[config.mk]
export PLATFORM = asap7
export DESIGN_NAME = bist_misr
export DESIGN_NICKNAME = d
export VERILOG_FILES = /design/src/rtl/bist_pkg.sv /design/src/rtl/bist_misr.sv
export SDC_FILE = /design/constraint.sdc
export NUM_CORES = 1
export LEC_CHECK = 0
export BUFFER_PORTS_ARGS = -buffer_cell BUFx2_ASAP7_75t_R
export CORE_AREA = 0.8 0.8 4.9 5.1
export CORNER = TC
export DETAILED_ROUTE_END_ITERATION = 12
export DIE_AREA = 0 0 5.7 5.9
export PLACE_DENSITY = 0.7
export SLEW_MARGIN = 0
export SYNTH_ARGS = -nofsm -noshare
export SYNTH_HDL_FRONTEND = slang
export SYNTH_SLANG_ARGS = --single-unit
[constraint.sdc]
# times in ps, capacitances in fF
create_clock -name clk -period 421 [get_ports clk]
set_input_delay 63.15 -clock clk [delete_from_list [all_inputs] [get_ports clk]]
set_output_delay 63.15 -clock clk [all_outputs]
set_load 0.5 [all_outputs]
[src/rtl/bist_pkg.sv]
// Shared types and constants for the BIST response end: FSM states, the
// all-ones seed shared with the LFSR pattern generator, and the default tap mask.
package bist_pkg;

  typedef enum logic [1:0] {
    IDLE    = 2'd0,
    RUN     = 2'd1,
    COMPARE = 2'd2,
    DONE    = 2'd3
  } bist_state_t;

  // Wide enough for any practical signature; users take the low SIG_W bits.
  localparam logic [63:0] SIG_SEED = '1;
  localparam logic [7:0]  POLY_DEF = 8'hB8;

endpackage

[src/rtl/bist_misr.sv]
// Multiple-input signature register: shift left, feed back the XOR of the tapped
// bits into bit 0, and fold the response into the low IN_W bits.
module bist_misr
  import bist_pkg::*;
#(
  parameter int               IN_W  = 3,
  parameter int               SIG_W = 8,
  parameter logic [SIG_W-1:0] POLY  = SIG_W'(POLY_DEF)
) (
  input  logic             clk,
  input  logic             reset,
  input  logic             load,
  input  logic             en,
  input  logic [IN_W-1:0]  resp_data,
  output logic [SIG_W-1:0] sig
);

  logic             fb;
  logic [SIG_W-1:0] sig_next;

  always_comb begin
    fb       = ^(sig & POLY);
    sig_next = {sig[SIG_W-2:0], fb} ^ SIG_W'(resp_data);
  end

  always_ff @(posedge clk) begin
    if (reset || load) sig <= SIG_SEED[SIG_W-1:0];
    else if (en)       sig <= sig_next;
  end

endmodule

Word level (Yosys, flattened, before mapping)

Index checks and enable logic that the tools add are counted.

Bitwise logic cells: 1
Reduce and logical (&&, ||, !) cells: 2

Operators with widths:

| cell             | count |
|---|---|
| $reduce_xor 8->1 | 1 |
| $xor 8x3->8      | 1 |
| $logic_or 1x1->1 | 1 |

Bits in registers: 8
Output and inout bits: 8

Depth between registers and ports, before layout

Gate-level depths: netlist of run 1.

Depth in word-level cells: 2
Gate-level depth with buffers: 5

Worst setup path before layout of run 1

No wires, ideal clock.

Kind: register to register
Start point: register sig[3]
End point: register sig[0]
Setup time: 17.0 ps
Data arrival time: 161.8 ps
Path slack: 242.2 ps
Stages on the path, launching flop included: 5
Period minus slack after synthesis: 178.8 ps
Cells stage by stage: DFFHQNx1 XNOR2x1 XNOR2x1 XNOR2x1 AO21x2

Cells in the longest elaborated chain, start to end: 2

RTL lines:

| element                  | RTL line        | source |
|---|---|---|
| start: declaration       | bist_misr.sv:15 | `output logic [SIG_W-1:0] sig` |
| start signal: assignment | bist_misr.sv:27 | `if (reset \|\| load) sig <= SIG_SEED[SIG_W-1:0];` |
| start signal: assignment | bist_misr.sv:28 | `else if (en) sig <= sig_next;` |
| $reduce_xor 8->1         | bist_misr.sv:22 | `fb = ^(sig & POLY);` |
| $xor 8x3->8              | bist_misr.sv:23 | `sig_next = {sig[SIG_W-2:0], fb} ^ SIG_W'(resp_data);` |

Every way passes these cells.
A chain may end at the register's enable or synchronous reset.

Final worst setup path of run 1

Start point: register sig[3]
End point: output sig[3]

No word-level cell between the ends.

==> results of run 1 <==
## worst min-delay path by stage
stage,startpoint,end,slack (ps)
2_1_floorplan,reset,sig[1],77
3_3_place_gp,sig[6],sig[7],92
3_5_place_dp,sig[7],sig[0],93
4_1_cts,reset,sig[3],63
5_1_grt,reset,sig[1],64
6_report,reset,sig[1],64
## kinds of logic (layout without fill, tap and decap cells)
kind of cell / Yosys count / count (layout) / share of synthesized area [%]
and+or+nand+nor: 16 / 16 / 21.7
buffers and inverters: 15 / 25 / 16.7
AOI/OAI and AO/OA: 8 / 8 / 11.7
DFF: 8 / 8 / 34.8
xor gates and xnor gates: 6 / 6 / 15.0
## where the power goes
group	internal [mW]	total, mW	switching (mW)
Combinational	0.00328	0.00604	0.00275
Clock	0.00727	0.0145	0.00719
Sequential	0.0231	0.0236	0.000522
## routing by layer
| layer | up-vias | wire length, microns | track usage [%] |
|---|---|---|---|
| M1 | 176 | - | - |
| M2 | 205 | 39 | 7.83 |
| M3 | 20 | 41 | 7.10 |
| M4 | 8 | 10 | 3.33 |
| M5 | 0 | 2 | 1.31 |
| M6 | 0 | 0 | 0 |
| M7 | - | 0 | 0 |
## area by class of cell
| type | instances | area, sq um |
|---|---|---|
| Sequential cell | 8 | 2.33 |
| Tap cell | 30 | 0.875 |
| Timing Repair Buffer | 14 | 1.02 |
| Fill cell | 95 | 8.35 |
| Clock buffer | 3 | 0.219 |
| Multi-Input combinational cell | 30 | 3.25 |
| Inverter | 8 | 0.350 |
## cell usage after synthesis, drive strengths merged
| master | n | area (sq um) |
|---|---|---|
| DFFHQN | 8 | 2.33 |
| INV | 8 | 0.350 |
| OR3 | 8 | 0.700 |
| BUF | 7 | 0.773 |
| XNOR2 | 6 | 1.01 |
| NAND2 | 5 | 0.437 |
| OA21 | 5 | 0.510 |
| AO21 | 3 | 0.277 |
| NOR2 | 3 | 0.321 |
## through the flow
stage          util, %  setup WS [ps]  hold slack (ps)  area [sq um]  total power, mW
2_1_floorplan        -            242             77.1          6.71           0.0293
3_3_place_gp      47.7            231             92.1          7.83           0.0303
3_5_place_dp      47.7            229             93.4          7.83           0.0303
4_1_cts           49.1            214             63.4          8.05           0.0445
5_1_grt           49.1            207             63.5          8.05           0.0462
6_report          49.1            216             64.2          8.05           0.0441
## worst reg2reg max path: cells and delay by family (launching register included)
kind | cells | stage delay (ps)
XOR/XNOR | 3 | 84
flip-flops | 1 | 66
AO/OA/AOI/OAI | 1 | 22
==> run_results.csv, run 1 <==
group,metric,value,unit
grt,grt_pass1_vias,429,
synth,mappedNetlistNets,60,
clocking,cts_hold_buffers,0,
clocking,cts-root-buf,"BUFx2",
timing,fin_tns_setup,0,ps
critical_path,endpoint,"sig[3]",
critical_path,cp.depth,2,
floorplanning,io_pins,15,
synth,synthCells,53,
critical_path,crit_required,358,ps
timing,relSlewSlack,77.2,%
power_and_ir_drop,leakagePower,7.03,nW
outcome,status,"complete, no violations",
worst_hold_path,hold_class,"primary input to register",
placed_design,io_buffers,14,
critical_path,slowest_delay,65,ps
layout,n_antenna_cell,0,
clocking,cts.repair.resized,0,
synth,yosys_warnings,1,
detailed_routing,viasPerCell,4.40,
layout,layout-drive-gt1-share,42.9,%
critical_path,r2r-start,"sig[3]",
floorplanning,die_h,5.90,microns
power_and_ir_drop,ir_worst_vdd,1.45,mV
layout,final_common_cell,"BUFx2",
grt,track_usage,3.97,%
clocking,cts_buffer_depth,2,
worst_hold_path,min_path_cells,2,
timing,slew_violations,0,
synth,synth_cell_types,14,
critical_path,cp_slowest_cell,"DFFHQNx1",
critical_path,startpoint_type,"register",
floorplanning,placementRows,15,
critical_path,cp_cell_sequence,"INVx1 -> BUFx2",
layout,nets,72,
critical_path,rr_endpoint,"sig[0]",
timing,tightest_slew,73.0,ps
floorplanning,dieWidth,5.70,microns
timing,setup-violations-final,0,
critical_path,rr_worst_depth,4,
placed_design,place.gp.congestion,0.474,
clocking,tritoncts,"done",
critical_path,cp_max_fo,3,
critical_path,timing.critical_path.from,"sig[3]",
timing,rsz0062_at_grt,"false",
critical_path,regToRegSetupSlack,239,ps
critical_path,critical_path_class,"register to output port",
synth,synth-seq-cells,8,
clocking,numClockSinks,8,
synth,seq_area_frac_synth,34.8,%
layout,largest_reg_flops,8,
detailed_routing,drt_iter0_drc,0,
power_and_ir_drop,powerDensity,5480,nW/um^2
clocking,cts_max_level,1,
floorplanning,dieArea,33.6,sq um
critical_path,crit_family,"flip-flops",
floorplanning,initial_core_util,40.9,%
clocking,worstSkewPairLatency,37,ps
synth,synth_area_per_cell,0.127,sq um
timing,fmax,4880,MHz
layout,reg_top3,"sig x8",
run,cap_viol_max_count,0,
clocking,cts_buffers,3,
detailed_routing,ant_nets,0,
grt,grt_pass1_wl,165,microns
grt,grt_overflow_total,0,
floorplanning,core,16.4,sq um
layout,syn_to_final_growth,20.0,%
detailed_routing,drc,0,
timing,hold_viol,0,
timing,fin_crit_sh,48.7,%
critical_path,crit_buf_inv,2,
timing,clock_skew,1.73,ps
grt,grt_max_degree,17,
synth,syn-cell-area,6.71,sq um
detailed_routing,drt-total-wl,94,microns
placed_design,dp_cells,90,
detailed_routing,first_pass_iters,1,
clocking,cts_setup_buffers,0,
critical_path,cp-end-kind,"output port",
timing,period_minus_slack,205,ps
placed_design,dp_hpwl,71.5,microns
layout,layout_common_cells,"BUFx2 (17), INVx1 (8), OR3x1 (8), DFFHQNx1 (8)",
detailed_routing,vias,409,
layout,top_register,"sig",
clocking,path_clk_slew,15,ps
layout,fin_cells,93,
critical_path,arrival,142,ps
detailed_routing,wl_per_cell,1.01,microns
Note: power is estimated with default switching activity, not from simulation.
==> run 2: changes to the inputs <==
ABC_AREA = 1   (was not set)
PLACE_DENSITY = 0.66   (was 0.7)
clock period = 190 ps   (was 421 ps; I/O delays follow)
==> run 2 against run 1 <==
  * Clock skew is 0.32 ps higher
  * Via count stayed put
  * Setup slack worse by 190 ps
  * Core utilization is 1.9 points lower
  * Synthesized cell count is 1.9% lower
  * Global-route usage is 0.22 points lower
  * Clock power is 130% higher
==> run_results.csv, run 2 <==
group,metric,value,unit
detailed_routing,viasPerCell,4.40,
synth,synth-seq-cells,8,
synth,yosysMostFrequentCell,"AO21x1",
timing,setup-violations-final,0,
critical_path,cp_slowest_cell,"DFFHQNx1",
critical_path,crit_buf_inv,2,
grt,grt_pass1_wl,159,microns
layout,reg_top3,"sig x8",
clocking,cts_setup_buffers,0,
floorplanning,core,16.4,sq um
critical_path,r2r-start,"sig[7]",
detailed_routing,drt_iter0_drc,7,
floorplanning,dieWidth,5.70,microns
critical_path,cp_max_fo,3,
grt,grt_max_degree,13,
clocking,cts_hold_buffers,0,
layout,fin_util,47.2,%
clocking,cts_buffers,3,
detailed_routing,ant_nets,0,
timing,slew_violations,0,
critical_path,crit_required,162,ps
power_and_ir_drop,powerDensity,13700,nW/um^2
worst_hold_path,hold_class,"primary input to register",
timing,fmax,5980,MHz
worst_hold_path,hold_end,"sig[0]",
synth,synth_area_per_cell,0.117,sq um
clocking,worstSkewPairLatency,37,ps
timing,hold_viol,0,
placed_design,io_buffers,14,
clocking,tritoncts,"done",
detailed_routing,drt-total-wl,89,microns
outcome,status,"complete, no violations",
synth,mappedNetlistNets,59,
layout,top_register,"sig",
synth,synth_cell_types,15,
worst_hold_path,min_path_cells,3,
placed_design,place.gp.congestion,0.458,
detailed_routing,first_pass_iters,2,
synth,syn-cell-area,6.08,sq um
critical_path,slowest_delay,59,ps
timing,fin_crit_sh,87.9,%
clocking,numClockSinks,8,
layout,syn_to_final_growth,27.3,%
grt,grt_pass1_vias,386,
critical_path,cp-end-kind,"output port",
floorplanning,dieArea,33.6,sq um
synth,ys_top_cells_by_area,"DFFHQNx1 (38%), AO21x1 (14%), NOR2x1 (7.2%), INVx1 (6.5%), BUFx2 (6.0%)",
detailed_routing,wl_per_cell,0.957,microns
floorplanning,io_pins,15,
floorplanning,placementRows,15,
synth,yosys_warnings,1,
clocking,cts_max_level,1,
critical_path,regToRegSetupSlack,24,ps
critical_path,startpoint_type,"register",
layout,n_antenna_cell,0,
layout,nets,72,
clocking,path_clk_slew,16,ps
synth,synthArstFlopShare,0,%
critical_path,critical_path_class,"register to output port",
critical_path,rr_endpoint,"sig[0]",
placed_design,dp_hpwl,73.1,microns
power_and_ir_drop,ir_worst_vdd,3.10,mV
timing,fin_tns_setup,0,ps
floorplanning,die_h,5.90,microns
detailed_routing,vias,409,
critical_path,arrival,139,ps
synth,synth_top_area_share,38.4,%
layout,layout_common_cells,"BUFx2 (17), AO21x1 (10), INVx1 (9)",
clocking,cts_buffer_depth,2,
synth,synthCells,52,
critical_path,rr_worst_depth,4,
power_and_ir_drop,leakagePower,6.29,nW
timing,period_minus_slack,167,ps
timing,rsz0062_at_grt,"false",
critical_path,crit_family,"flip-flops",
synth,seq_area_frac_synth,38.4,%
timing,holdWs,28.1,ps
critical_path,cp_cell_sequence,"INVx1 -> BUFx2",
clocking,cts-root-buf,"BUFx2",
run,cap_viol_max_count,0,
layout,largest_reg_flops,8,
synth,synth-main-ff-cell,"DFFHQNx1",
timing,relSlewSlack,84.7,%
synth,synth_top_cells_by_count,"AO21x1 (10), INVx1 (9), DFFHQNx1 (8), BUFx2 (5), NOR2x1 (5)",
critical_path,timing.critical_path.from,"sig[4]",
timing,clock_skew,2.04,ps
synth,yosys.area.top_type,"DFFHQNx1",
grt,grt_overflow_total,0,
clocking,cts.repair.resized,0,
layout,layout-drive-gt1-share,41.3,%
timing,tightest_slew,49.0,ps
detailed_routing,drc,0,
layout,final_common_cell,"BUFx2",
floorplanning,initial_core_util,37.1,%
worst_hold_path,hold_start,"en",
grt,track_usage,3.75,%
-- run 2: cell types whose count changed in the layout (fill, tap and decap cells not counted), sizes merged, moves of 3 or more --
cell / previous run / this run
XNOR2: 6 / 1
OR3: 8 / 2
NAND2: 5 / 0
AO21: 3 / 10
AND2: 0 / 3
-- run 2: worst register-to-register path, delay by kind of cell (launching register included) --
kind	cells	stage delay (ps)
AOI/OAI and AO/OA	2	25
DFF	1	59
xor gates and xnor gates	2	69
-- run 2: area by class of cell --
cell class | instances | area (sq um)
Fill cell | 101 | 8.66
Multi-Input combinational cell | 28 | 2.84
Sequential cell | 8 | 2.33
Timing Repair Buffer | 14 | 1.02
Tap cell | 30 | 0.875
Inverter | 10 | 0.452
Clock buffer | 3 | 0.219
-- run 2: report_power, final --
| part | switching, mW | leakage, nW | internal (mW) |
|---|---|---|---|
| registers | 0.00160 | 1.73 | 0.0522 |
| logic | 0.00842 | 4.35 | 0.0105 |
| clock network | 0.0169 | 0.205 | 0.0162 |
| total | 0.0269 | 6.29 | 0.0789 |
-- run 2: cell families after synthesis --
kind of cell    share of synthesized area, %
compound gates                          23.3
flops                                   38.4
buf+inv                                 14.9
simple gates                            15.3
xor+xnor                                8.15
-- run 2: stage by stage --
| stage | std cells | setup WS [ps] | power (mW) | area [sq um] |
|---|---|---|---|---|
| 6_report | 93 | 22.9 | 0.106 | 7.74 |
| 5_1_grt | 93 | 17.3 | 0.109 | 7.74 |
| 4_1_cts | 93 | 21.9 | 0.106 | 7.74 |
| 3_3_place_gp | 90 | 23.5 | 0.0742 | 7.52 |
| 2_1_floorplan | 52 | 25.9 | 0.0701 | 6.08 |
| 3_5_place_dp | 90 | 20.4 | 0.0744 | 7.52 |
-- run 2: how the worst max path moves through the flow --
stage | slack (ps) | end | cells after the start
3_5_place_dp | 20 | sig[0] | 4
3_3_place_gp | 23 | sig[0] | 4
4_1_cts | 22 | sig[4] | 2
5_1_grt | 17 | sig[4] | 2
6_report | 23 | sig[4] | 2
2_1_floorplan | 26 | sig[0] | 4
-- run 2: per-layer routing --
layer	track usage, %	wire length [microns]
M2	8.15	37
M3	6.31	37
M4	1.85	10
M5	2.23	4
M6	0	0
M7	0	0
==> run 3: changes to the inputs <==
CELL_PAD_IN_SITES_DETAIL_PLACEMENT = 1   (was not set)
CELL_PAD_IN_SITES_GLOBAL_PLACEMENT = 2   (was not set)
CORE_AREA = not set   (was 0.8 0.8 4.9 5.1)
CORE_MARGIN = 0.75   (was not set)
CORE_UTILIZATION = 29   (was not set)
DIE_AREA = not set   (was 0 0 5.7 5.9)
PLACE_DENSITY = 0.8   (was 0.66)
==> run 3 against run 2 <==
  * Total power decreased by 0.21%
  * Final area increased by 1.9%
  * Sequential share of layout area decreased by 0.56 points
  * Critical path depth unchanged
  * Via count increased by 2.9%
  * Largest power group unchanged
==> run_results.csv, run 3 (synthesized netlist as in run 2, its figures left out) <==
group,metric,value,unit
placed_design,dp_hpwl,80.8,microns
detailed_routing,first_pass_iters,2,
grt,track_usage,4.00,%
power_and_ir_drop,leakagePower,6.39,nW
worst_hold_path,hold_class,"primary input to register",
run,cap_viol_max_count,0,
detailed_routing,wl_per_cell,1.01,microns
detailed_routing,viasPerCell,4.39,
floorplanning,io_pins,15,
power_and_ir_drop,powerDensity,13400,nW/um^2
layout,syn_to_final_growth,29.7,%
placed_design,io_buffers,14,
worst_hold_path,hold_start,"en",
outcome,status,"complete, no violations",
detailed_routing,drt_iter0_drc,12,
critical_path,cp_max_fo,3,
layout,layout_common_cells,"BUFx2 (17), AO21x1 (10), INVx1 (9)",
timing,period_minus_slack,167,ps
detailed_routing,ant_nets,0,
timing,slew_violations,0,
clocking,cts_setup_buffers,0,
detailed_routing,drt-total-wl,97,microns
layout,n_fill_cell,139,
floorplanning,placementRows,16,
floorplanning,dieArea,36.9,sq um
placed_design,place.gp.congestion,0.459,
layout,nets,73,
grt,grt_max_degree,8,
clocking,cts_buffers,3,
grt,grt_overflow_total,0,
timing,holdWs,19.9,ps
layout,largest_reg_flops,8,
critical_path,cp_slowest_cell,"DFFHQNx1",
floorplanning,die_h,6.08,microns
detailed_routing,vias,421,
layout,layout-drive-gt1-share,42.2,%
critical_path,cp_cell_sequence,"INVx1 -> BUFx2",
critical_path,arrival,139,ps
timing,clock_skew,1.89,ps
timing,setup-violations-final,0,
critical_path,startpoint_type,"register",
clocking,worstSkewPairLatency,37,ps
clocking,tritoncts,"done",
clocking,cts_hold_buffers,0,
power_and_ir_drop,power.total,106,uW
layout,reg_top3,"sig x8",
critical_path,cp-end-kind,"output port",
clocking,cts_buffer_depth,2,
placed_design,place_area,7.67,sq um
clocking,cts-root-buf,"BUFx2",
critical_path,slowest_delay,58,ps
timing,fmax,5990,MHz
floorplanning,initial_core_util,31.0,%
floorplanning,dieWidth,6.08,microns
layout,multiInputGateArea,2.84,sq um
clocking,cts_max_level,1,
timing,fin_crit_sh,87.9,%
critical_path,r2r-start,"sig[7]",
grt,grt_pass1_vias,447,
layout,fin_util,40.3,%
critical_path,crit_required,162,ps
timing,hold_viol,0,
grt,grt_pass1_wl,173,microns
layout,n_antenna_cell,0,
timing,relSlewSlack,85.3,%
clocking,path_clk_slew,15,ps
timing,rsz0062_at_grt,"false",
clocking,cts.repair.resized,0,
timing,fin_tns_setup,0,ps
layout,final_common_cell,"BUFx2",
detailed_routing,drc,0,
critical_path,timing.critical_path.from,"sig[4]",
floorplanning,core,19.6,sq um
timing,tightest_slew,47.0,ps
clocking,numClockSinks,8,
power_and_ir_drop,ir_worst_vdd,3.77,mV
layout,top_register,"sig",
layout,final-seq-area,2.33,sq um
critical_path,critical_path_class,"register to output port",
layout,design_area,7.89,sq um
## run 3: cell count changes in the layout (fill, tap and decap cells not counted), sizes merged
| cell | change |
|---|---|
| BUF | +1 |
## run 3: per-stage QoR
stage	setup slack [ps]	std cells
2_1_floorplan	25.9	52
3_3_place_gp	23.5	93
3_5_place_dp	21.7	93
4_1_cts	21.0	96
5_1_grt	14.2	96
6_report	23.0	96
## run 3: path summary, 6_finish.rpt
check,end,slack (ps),depth (start not counted)
min,sig[0],20,3
min reg2reg,sig[7],67,2
max reg2reg,sig[0],27,4
max,sig[4],23,2
## run 3: routing by layer
layer	GRT usage, %	routed length [microns]	vias to the layer above
M7	0	0	-
M6	0	0	0
M5	3.97	8	0
M4	1.79	8	12
M3	6.63	39	23
M2	7.76	41	206
M1	-	-	180
## run 3: layout make-up
class	count	area share [%]
clock buffer	3	2.77
inverter	10	5.73
tap	32	11.8
multi-input combinational	28	36.0
timing repair buffer	15	14.0
sequential	8	29.6
## run 3: report_power, final
group	internal [mW]	total (mW)	switching [mW]
logic	0.0109	0.0194	0.00850
clock network	0.0161	0.0323	0.0162
registers	0.0523	0.0539	0.00161
## run 3: worst max-delay path: cells and delay by family, from the launching register on
kind                   cells  cell delay (ps)
DFF                        1               58
buffers and inverters      2               43
